`src/rtl/axi_stream_insert_header_if.sv`:
```
// Signal bundle for the header-insert block: payload in, header in, stream out.
// Handshake rule on every channel: a beat transfers on the rising edge where
// valid && ready; once valid is high the source holds payload stable until it transfers.
interface axi_stream_insert_header_if #(
  parameter int DATA_WD      = 32,
  parameter int DATA_BYTE_WD = DATA_WD / 8,
  parameter int BYTE_CNT_WD  = $clog2(DATA_BYTE_WD)
);
  logic                     valid_in;
  logic [DATA_WD-1:0]       data_in;
  logic [DATA_BYTE_WD-1:0]  keep_in;
  logic                     last_in;
  logic                     ready_in;

  logic                     valid_insert;
  logic [DATA_WD-1:0]       data_insert;
  logic [DATA_BYTE_WD-1:0]  keep_insert;
  logic [BYTE_CNT_WD:0]     byte_insert_cnt;
  logic                     ready_insert;

  logic                     valid_out;
  logic [DATA_WD-1:0]       data_out;
  logic [DATA_BYTE_WD-1:0]  keep_out;
  logic                     last_out;
  logic                     ready_out;

  modport slave (
    input  valid_in, data_in, keep_in, last_in,
    output ready_in,
    input  valid_insert, data_insert, keep_insert, byte_insert_cnt,
    output ready_insert,
    output valid_out, data_out, keep_out, last_out,
    input  ready_out
  );

  modport master (
    output valid_in, data_in, keep_in, last_in,
    input  ready_in,
    output valid_insert, data_insert, keep_insert, byte_insert_cnt,
    input  ready_insert,
    input  valid_out, data_out, keep_out, last_out,
    output ready_out
  );
endinterface

```
`src/rtl/axi_stream_insert_header.sv`:
```
// Prepends the low N bytes of a header beat to one AXI-Stream packet, realigning
// payload bytes across beats and adding a flush beat when the tail spills over.
module axi_stream_insert_header #(
  parameter int DATA_WD      = 32,
  parameter int DATA_BYTE_WD = DATA_WD / 8,
  parameter int BYTE_CNT_WD  = $clog2(DATA_BYTE_WD)
) (
  input  logic                       clk,
  input  logic                       rst_n,
  axi_stream_insert_header_if.slave  bus,
  output logic [1:0]                 state_o
);
  localparam int W  = DATA_BYTE_WD;
  localparam int CW = BYTE_CNT_WD;
  localparam logic [CW:0]   W_N = (CW+1)'(W);
  localparam logic [CW+1:0] W_S = (CW+2)'(W);

  typedef enum logic [1:0] {IDLE = 2'd0, DATA = 2'd1, FLUSH = 2'd2} state_t;

  function automatic logic [CW:0] lead_ones(input logic [W-1:0] k);
    logic [CW:0] cnt;
    logic        run;
    cnt = '0;
    run = 1'b1;
    for (int i = W - 1; i >= 0; i--) begin
      if (run && k[i]) cnt = cnt + (CW+1)'(1);
      else             run = 1'b0;
    end
    return cnt;
  endfunction

  function automatic logic [W-1:0] top_mask(input logic [CW+1:0] k);
    return ~({W{1'b1}} >> k);
  endfunction

  function automatic logic [DATA_WD-1:0] byte_mask(input logic [W-1:0] k);
    logic [DATA_WD-1:0] m;
    m = '0;
    for (int i = 0; i < W; i++) m[8*i +: 8] = {8{k[i]}};
    return m;
  endfunction

  state_t              state_q, state_d;
  logic [CW:0]         n_q, n_d;
  logic [DATA_WD-1:0]  r_q, r_d;
  logic [CW+1:0]       fcnt_q, fcnt_d;
  logic                valid_q, valid_d, last_q, last_d;
  logic [DATA_WD-1:0]  data_q, data_d;
  logic [W-1:0]        keep_q, keep_d;

  logic                adv, hs_hdr, hs_in, fits;
  logic [CW:0]         n_sat, lead;
  logic [CW+1:0]       sum;
  logic [DATA_WD-1:0]  masked;
  logic                unused_keep_insert;

  assign adv              = !valid_q || bus.ready_out;
  assign bus.ready_insert = rst_n && adv && (state_q == IDLE);
  assign bus.ready_in     = rst_n && adv && (state_q == DATA);
  assign hs_hdr           = bus.valid_insert && bus.ready_insert;
  assign hs_in            = bus.valid_in && bus.ready_in;

  // The header byte count is authoritative; keep_insert is carried for completeness only.
  assign unused_keep_insert = ^bus.keep_insert;
  assign n_sat  = (bus.byte_insert_cnt > W_N) ? W_N : bus.byte_insert_cnt;
  assign lead   = lead_ones(bus.keep_in);
  assign sum    = {1'b0, n_q} + {1'b0, lead};
  assign fits   = (sum <= W_S);
  assign masked = bus.data_in & byte_mask(bus.keep_in);

  always_ff @(posedge clk or negedge rst_n) begin
    if (!rst_n) state_q <= IDLE;
    else        state_q <= state_d;
  end

  always_comb begin
    state_d = state_q;
    case (state_q)
      IDLE:    if (hs_hdr) state_d = DATA;
      DATA:    if (hs_in && bus.last_in) state_d = fits ? IDLE : FLUSH;
      FLUSH:   if (adv) state_d = IDLE;
      default: state_d = IDLE;
    endcase
  end

  // Residual is held left-aligned so a beat is simply residual OR payload shifted right by N bytes.
  always_comb begin
    n_d     = n_q;
    r_d     = r_q;
    fcnt_d  = fcnt_q;
    valid_d = adv ? 1'b0 : valid_q;
    data_d  = data_q;
    keep_d  = keep_q;
    last_d  = last_q;
    case (state_q)
      IDLE: if (hs_hdr) begin
        n_d = n_sat;
        r_d = bus.data_insert << {W_N - n_sat, 3'b000};
      end
      DATA: if (hs_in) begin
        valid_d = 1'b1;
        data_d  = r_q | (masked >> {n_q, 3'b000});
        r_d     = masked << {W_N - n_q, 3'b000};
        fcnt_d  = sum - W_S;
        last_d  = bus.last_in && fits;
        keep_d  = (bus.last_in && fits) ? top_mask(sum) : {W{1'b1}};
      end
      FLUSH: if (adv) begin
        valid_d = 1'b1;
        data_d  = r_q;
        keep_d  = top_mask(fcnt_q);
        last_d  = 1'b1;
      end
      default: ;
    endcase
  end

  always_ff @(posedge clk or negedge rst_n) begin
    if (!rst_n) begin
      n_q     <= '0;
      r_q     <= '0;
      fcnt_q  <= '0;
      valid_q <= 1'b0;
      data_q  <= '0;
      keep_q  <= '0;
      last_q  <= 1'b0;
    end else begin
      n_q     <= n_d;
      r_q     <= r_d;
      fcnt_q  <= fcnt_d;
      valid_q <= valid_d;
      data_q  <= data_d;
      keep_q  <= keep_d;
      last_q  <= last_d;
    end
  end

  assign bus.valid_out = valid_q;
  assign bus.data_out  = data_q;
  assign bus.keep_out  = keep_q;
  assign bus.last_out  = last_q;
  assign state_o       = state_q;
endmodule

```
`src/flat_wrapper.sv`:
```
// flat-port wrapper written by rule: the top's interface ports become plain ports
module axi_stream_insert_header_flat 
#(
  parameter int DATA_WD      = 32,
  parameter int DATA_BYTE_WD = DATA_WD / 8,
  parameter int BYTE_CNT_WD  = $clog2(DATA_BYTE_WD)
)
  (clk, rst_n, state_o, bus_valid_in, bus_data_in, bus_keep_in, bus_last_in, bus_ready_in, bus_valid_insert, bus_data_insert, bus_keep_insert, bus_byte_insert_cnt, bus_ready_insert, bus_valid_out, bus_data_out, bus_keep_out, bus_last_out, bus_ready_out);
  axi_stream_insert_header_if #(.DATA_WD(DATA_WD), .DATA_BYTE_WD(DATA_BYTE_WD), .BYTE_CNT_WD(BYTE_CNT_WD)) bus_i ();
  input  logic clk;
  input  logic rst_n;
  output logic [1:0] state_o;
  input wire logic [$bits(bus_i.valid_in)-1:0] bus_valid_in;
  input wire logic [$bits(bus_i.data_in)-1:0] bus_data_in;
  input wire logic [$bits(bus_i.keep_in)-1:0] bus_keep_in;
  input wire logic [$bits(bus_i.last_in)-1:0] bus_last_in;
  output wire logic [$bits(bus_i.ready_in)-1:0] bus_ready_in;
  input wire logic [$bits(bus_i.valid_insert)-1:0] bus_valid_insert;
  input wire logic [$bits(bus_i.data_insert)-1:0] bus_data_insert;
  input wire logic [$bits(bus_i.keep_insert)-1:0] bus_keep_insert;
  input wire logic [$bits(bus_i.byte_insert_cnt)-1:0] bus_byte_insert_cnt;
  output wire logic [$bits(bus_i.ready_insert)-1:0] bus_ready_insert;
  output wire logic [$bits(bus_i.valid_out)-1:0] bus_valid_out;
  output wire logic [$bits(bus_i.data_out)-1:0] bus_data_out;
  output wire logic [$bits(bus_i.keep_out)-1:0] bus_keep_out;
  output wire logic [$bits(bus_i.last_out)-1:0] bus_last_out;
  input wire logic [$bits(bus_i.ready_out)-1:0] bus_ready_out;
  assign bus_i.valid_in = bus_valid_in;
  assign bus_i.data_in = bus_data_in;
  assign bus_i.keep_in = bus_keep_in;
  assign bus_i.last_in = bus_last_in;
  assign bus_ready_in = bus_i.ready_in;
  assign bus_i.valid_insert = bus_valid_insert;
  assign bus_i.data_insert = bus_data_insert;
  assign bus_i.keep_insert = bus_keep_insert;
  assign bus_i.byte_insert_cnt = bus_byte_insert_cnt;
  assign bus_ready_insert = bus_i.ready_insert;
  assign bus_valid_out = bus_i.valid_out;
  assign bus_data_out = bus_i.data_out;
  assign bus_keep_out = bus_i.keep_out;
  assign bus_last_out = bus_i.last_out;
  assign bus_i.ready_out = bus_ready_out;
  axi_stream_insert_header #(.DATA_WD(DATA_WD), .DATA_BYTE_WD(DATA_BYTE_WD), .BYTE_CNT_WD(BYTE_CNT_WD)) u_core (.clk(clk), .rst_n(rst_n), .bus(bus_i), .state_o(state_o));
endmodule
```
`config.mk`:
```
export PLATFORM = ihp-sg13g2
export DESIGN_NAME = axi_stream_insert_header_flat
export DESIGN_NICKNAME = d
export VERILOG_FILES = /design/src/rtl/axi_stream_insert_header_if.sv /design/src/rtl/axi_stream_insert_header.sv /design/src/flat_wrapper.sv
export SDC_FILE = /design/constraint.sdc
export NUM_CORES = 1
export LEC_CHECK = 0
export BUFFER_PORTS_ARGS = -buffer_cell sg13g2_buf_1
export CAP_MARGIN = 20
export CORE_ASPECT_RATIO = 0.9
export CORE_MARGIN = 17
export CORE_UTILIZATION = 61
export DETAILED_ROUTE_END_ITERATION = 10
export GPL_TIMING_DRIVEN = 0
export PLACE_DENSITY = 0.88
export SLEW_MARGIN = 10
export SYNTH_ARGS = -nofsm -noshare
export SYNTH_HDL_FRONTEND = slang
export SYNTH_SLANG_ARGS = --single-unit
export TNS_END_PERCENT = 5
```
`constraint.sdc`:
```
create_clock -name clk -period 2.88 [get_ports clk]
set_input_delay 0.288 -clock clk [delete_from_list [all_inputs] [get_ports clk]]
set_output_delay 0.288 -clock clk [all_outputs]
set_load 0.005 [all_outputs]
```
# Word level (Yosys, flattened, before mapping)

Cells that the tools add are included.

Bits in writable memories: 0
Memory bits (read-only): 0
Input port bits: 81
Latch bits: 0
Logic and storage cells: 82
Memories: 0
Flip-flop bits (word level): 79

Magnitude comparators: 2
Reductions and logical operators: 20
Shifts and indexed selects: 5
Equal/unequal tests: 6
Mux-type cells: 30
Bitwise gates (word level): 4
Div/mod/pow operators: 0
Multiply operators: 0
Add/sub/neg operators: 7

Operators with widths:

| operator                                             | number |
|---|---|
| two-way mux 32 bit                                   | 4 |
| one-hot mux 32 bit (2 select lines)                  | 2 |
| left shift 32 x 6 -> 32 bit                          | 2 |
| bitwise AND 32 bit                                   | 1 |
| bitwise OR 32 bit                                    | 1 |
| >> shifter 32 x 6 -> 32 bit                          | 1 |
| two-way mux 3 bit                                    | 4 |
| two-way mux 4 bit                                    | 3 |
| logical AND 1 bit                                    | 10 |
| adder 3 x 1 -> 3 bit (second input constant)         | 3 |
| two-way mux 1 bit                                    | 9 |
| AND reduction 3 bit                                  | 3 |
| two-way mux 2 bit                                    | 4 |
| NOT 4 bit                                            | 2 |
| one-hot mux 4 bit (2 select lines)                   | 1 |
| >> shifter 4 x 4 -> 4 bit (first input constant)     | 2 |
| != test 2 x 1 -> 1 bit (second input constant)       | 3 |
| one-hot mux 2 bit (3 select lines)                   | 1 |
| subtractor 3 bit (first input constant)              | 2 |
| adder 3 x 3 -> 4 bit                                 | 1 |
| <= comparator 4 x 3 -> 1 bit (second input constant) | 1 |
| one-hot mux 1 bit (2 select lines)                   | 2 |
| AND reduction 2 bit                                  | 2 |
| nonzero test 2 bit                                   | 2 |
| 8 further kinds                                      | 8 |

# Logic depth before layout (Yosys ltp)

Word-level depth: 13
Depth in mapped cells: 9
Mapped depth without buffers: 5

# Worst setup path before layout

OpenSTA, ideal clock, no wires.

Kind: input to register
Start: in bus_byte_insert_cnt[2]
End: reg u_core.r_q[30]
Stages: 8
Data required time: 2.758 ns
Library setup time: 0.122 ns
Setup slack: 1.716 ns
Arrival time: 1.042 ns
Cell sequence: buf_4 nand2b_1 buf_4 buf_8 mux2_1 a22oi_1 o21ai_1 mux2_1

Word-level cells in the longest chain between the ends: 6

Ends and longest elaborated chain:

| element                               | RTL line                        | RTL |
|---|---|---|
| from (decl)                           | flat_wrapper.sv:21              | `input wire logic [$bits(bus_i.byte_insert_cnt)-1:0] bus_byte_insert_cnt;` |
| greater-than comparator 3 bit         | axi_stream_insert_header.sv:65  | `assign n_sat = (bus.byte_insert_cnt > W_N) ? W_N : bus.byte_insert_cnt;` |
| two-way mux 3 bit *                   | axi_stream_insert_header.sv:65  |  |
| subtractor 3 bit *                    | axi_stream_insert_header.sv:98  | `r_d = bus.data_insert << {W_N - n_sat, 3'b000};` |
| left shift 32 x 6 -> 32 bit *         | axi_stream_insert_header.sv:98  |  |
| two-way mux 32 bit *                  | axi_stream_insert_header.sv:96  | `IDLE: if (hs_hdr) begin` |
| one-hot mux 32 bit (2 select lines) * | axi_stream_insert_header.sv:95  | `case (state_q)` |
| to (signal assigned)                  | axi_stream_insert_header.sv:129 | `r_q <= r_d;` |
| to (decl)                             | axi_stream_insert_header.sv:45  | `logic [DATA_WD-1:0] r_q, r_d;` |

Mark *: on every way between the ends. The rest lies on a longest branch, timed or not. The select of a mux whose other input is x is not followed.
A chain may end at the register's enable or synchronous reset.

# Final worst setup path

Start: in rst_n
End: reg u_core.r_q[2]

Word-level cells in the longest chain between the ends: 5

Ends and longest elaborated chain:

| element                                     | RTL line                                                       | RTL |
|---|---|---|
| from (decl)                                 | flat_wrapper.sv:11                                             | `input logic rst_n;` |
| logical AND 1 bit *                         | axi_stream_insert_header.sv:58, axi_stream_insert_header.sv:59 |  |
| logical AND 1 bit, on equally long branches | axi_stream_insert_header.sv:59, axi_stream_insert_header.sv:58 |  |
| logical AND 1 bit, on equally long branches | axi_stream_insert_header.sv:61, axi_stream_insert_header.sv:60 |  |
| != test 2 x 1 -> 1 bit (no source line)     | n/a                                                            |  |
| AND reduction 3 bit (no source line) *      | n/a                                                            |  |

Mark *: on every way between the ends. The rest lies on a longest branch, timed or not.

==> metrics list <==
- Number of hold buffers added after CTS: 0
- NumNets Final: 891
* Number of antenna cells inserted: 0
- The setup path with the least slack is of type in -> reg.
- After detailed routing, the total wire length is 26830 um.
- Maximum resistive drop on vdd: 5325 uV
* Clock latency at the later pin of the worst-skew pair: 340 ps
- For the worst setup path, the data arrival time is 2350 ps.
- By instance count, the leading cell after synthesis is sg13g2_o21ai_1.
* Ratio of cells with drive above 1 in the final layout: 0.09765
- On the worst path, the slowest cell contributes a delay of 270 ps.
- The number of different library cells used by synthesis comes to 34.
- Initial antenna violation count: 0
- Multi-input gate area in the final layout: 4890 um^2
- Die extent in x: 166.6 um
- Top-area cell type share of the netlist area: 0.4012
* Number of buffers inserted during clock tree synthesis: 17
- Ratio of total power to cell area: 443.0 nW/um^2
- Clock root buffer: sg13g2_buf_4
- Wire length on Metal3: 11660 um
* Slowest cell on crit path: sg13g2_buf_1
- After routing, the total negative slack on setup checks comes to 0 ps.
- Height of the chip: 153.3 um
- Starting utilization of the core area: 0.6238
- The number of nets handed over by synthesis was 700.
- The die covers 25540 um^2.
- The worst hold path belongs to the class in -> reg.
- Max-fanout violation count: 1
- Once the clock tree was built, the setup fixing pass inserted 0 buffers.
- Final critical-path share of the clock period: 0.7454
* Number of filler instances in the final layout: 720
* Max Clk Rate: 465.8 MHz
- TritonCTS built the clock tree.
* Num rows: 31
- Sequential cell area: 3870 um^2
- Clk sinks: 79
* H-tree depth reported by CTS: 4
- Worst hold slack: 171.9 ps
* Violated checks: fanout limit
- Average cell area after synthesis: 15.59 um^2
* Clock buffer depth: 2
* Outcome: complete, but fails checks
* Post-synthesis to final-layout area growth: 17.05%
- Largest area contributor in the synthesized netlist: sg13g2_dfrbpq_1
* Most frequently used flop master after synthesis: sg13g2_dfrbpq_1
- Max-cap violations in this run came to 0.
- Metal4 wire length: 3059 um
- Dividing the detail-routed wire length by the instance count gives 33.17 um.
- Measured slew at the worst slew-check pin: 379.5 ps
- Synthesized instance count: 619
- Number of vias per cell: 7.234
* # port buffers: 114
- Max_slew headroom: 0.8486
- In the synthesized netlist, the cells that appear most often are 107 x sg13g2_o21ai_1, 90 x sg13g2_nand2_1, 79 x sg13g2_dfrbpq_1.
* Post-synthesis instance area: 9649 um^2
- Of the synthesized area, sequential elements account for 0.4012.
* Required time at the worst-slack endpoint: 3090 ps
- The cell that appears most often on the critical path is sg13g2_buf_1.
- Flip-flop and latch count after synthesis: 79
- # setup viols final: 0
* Number of global-route vias before repair: 5674
- The routed layout has 5852 vias.
- Top area cells in the synthesized netlist: sg13g2_dfrbpq_1 40%, sg13g2_o21ai_1 10%, sg13g2_mux2_1 7.1%, sg13g2_nand2_1 6.8%, sg13g2_a22oi_1 4.5%
- The flow inserted 0 tap cells.
- Worst Skew: 6.123 ps
- During I/O placement, the number of pins put on the boundary was 123.
- The worst setup path is captured at a flip-flop.
* Final number of max-transition violations: 0
- Crit start category: primary input
* RePlAce Congestion: 0.5909
- Count of synthesis-stage warnings from yosys: 1
* Number of hold-slack violations in the final timing report: 0
* Lkg Pwr: 333.1 nW
- Routed Antenna Nets: 0
- The total overflow left after global routing is 0.
- The smallest clock period supported by the final layout is computed as 2147 ps.
- In this run the worst path has a maximum fanout of 8.
- Cells along the critical path: buf_1 -> buf_1 -> buf_1 -> buf_1 -> and4_1 -> buf_8 -> buf_1 -> nor2b_2 -> buf_8 -> buf_1 -> buf_8 -> buf_1 -> nand2_1 -> o21ai_1
- First-pass GRT wire length: 40230 um
- Detailed-placement wirelength estimate: 22060 um
- In the routed design, unresolved DRC markers number 0.
- In this run, the number of DRC markers left after iteration 0 of detailed routing was 652.
- Total iterations of the first detailed-routing run: 5
- The number of gates resized after CTS was 0.
* Gr usage total: 0.1424
- In the final routing, the length of wire on Metal2 measures 11870 um.
- In this run the standard cell core region covers 15470 um^2.
* Largest net degree at the start of global routing: 17
- Setup repair after global routing left no endpoint under its margin.
* Clock transition at path regs: 40 ps
[power breakdown]
group / switching, mW / total, mW / internal [mW]
clock: 0.288 / 0.708 / 0.420
combinational: 1.11 / 1.92 / 0.813
sequential: 0.180 / 2.37 / 2.19
[layout make-up]
cell class	instances	share of cell area
plain buffers	59	0.06988
clock buffers	17	0.03470
clock inverters	1	0.0004819
inverters	18	0.008835
multi-input cells	463	0.4329
flip-flops and latches	79	0.3427
repair buffers	172	0.1105
[worst max-delay path: cells and delay by family]
kind	cells	cell delay, ps
buffers and inverters	10	1610
AND/OR/NAND/NOR	3	390
AO/OA/AOI/OAI	1	70
[worst paths after layout]
kind                                                      from                             endpoint  slack, ps  cells past startpoint
min in group asynchronous                                rst_n         u_core.fcnt_q[1]$_DFFE_PN0P_        340                      2
hold / removal                          bus_byte_insert_cnt[2]            u_core.n_q[2]$_DFFE_PN0P_        170                      2
hold reg to reg            u_core.bus.data_out[29]$_DFFE_PN0P_  u_core.bus.data_out[29]$_DFFE_PN0P_        280                      2
setup reg to reg                     u_core.n_q[0]$_DFFE_PN0P_  u_core.bus.data_out[10]$_DFFE_PN0P_        940                     10
max in group asynchronous                                rst_n        u_core.state_o[0]$_DFFE_PN0P_       1980                      4
setup / recovery                                         rst_n            u_core.r_q[2]$_DFFE_PN0P_        730                     14
[flip-flops by register name, indices dropped and copies added, names as in the netlist]
register,count
u_core.bus.data_out,32
u_core.bus.keep_out,4
u_core.bus.last_out,1
u_core.bus.valid_out,1
u_core.fcnt_q,4
u_core.n_q,3
u_core.r_q,32
u_core.state_o,2
[per-layer routing]
metal	track usage	part of all wire	vias up
Metal3	0.2203	0.43	484
Metal2	0.3563	0.44	2672
Metal4	0.01193	0.11	30
Metal1	-	-	2666
Metal5	0	0.0091	-
[logic make-up (layout without fill, tap and decap cells)]
logic type / count (synthesis) / in the layout / synth area share
flip-flops: 79 / 79 / 0.4012
AND/OR/NAND/NOR: 203 / 203 / 0.1798
buffers and inverters: 77 / 267 / 0.09215
XOR/XNOR: 5 / 5 / 0.007523
AO/OA/AOI/OAI: 209 / 209 / 0.2163
multiplexers: 46 / 46 / 0.1031
[cell usage in the layout, fill, tap and decap left out, types with 20 or more instances in the layout]
cell             instances
sg13g2_nand2_1          90
sg13g2_o21ai_1         107
sg13g2_mux2_1           38
sg13g2_nor2_1           21
sg13g2_buf_8            30
sg13g2_nand3_1          27
sg13g2_and2_1           21
sg13g2_a21oi_1          39
sg13g2_a22oi_1          40
sg13g2_a221oi_1         20
sg13g2_buf_2            21
sg13g2_buf_1           183
sg13g2_dfrbpq_1         79
[stage by stage]
stage	power (mW)	cell area [um^2]	instances	worst slack, ps	util
2_1_floorplan	3.535	9649	619	1716	-
3_3_place_gp	4.065	10480	733	-35.50	0.6773
3_5_place_dp	4.237	10900	791	440.6	0.7045
4_1_cts	4.953	11290	809	778.7	0.7302
5_1_grt	5.228	11290	809	625.4	0.7302
6_report	5.004	11290	809	733.3	0.7302
No activity file was read; power rests on OpenSTA's default activity.
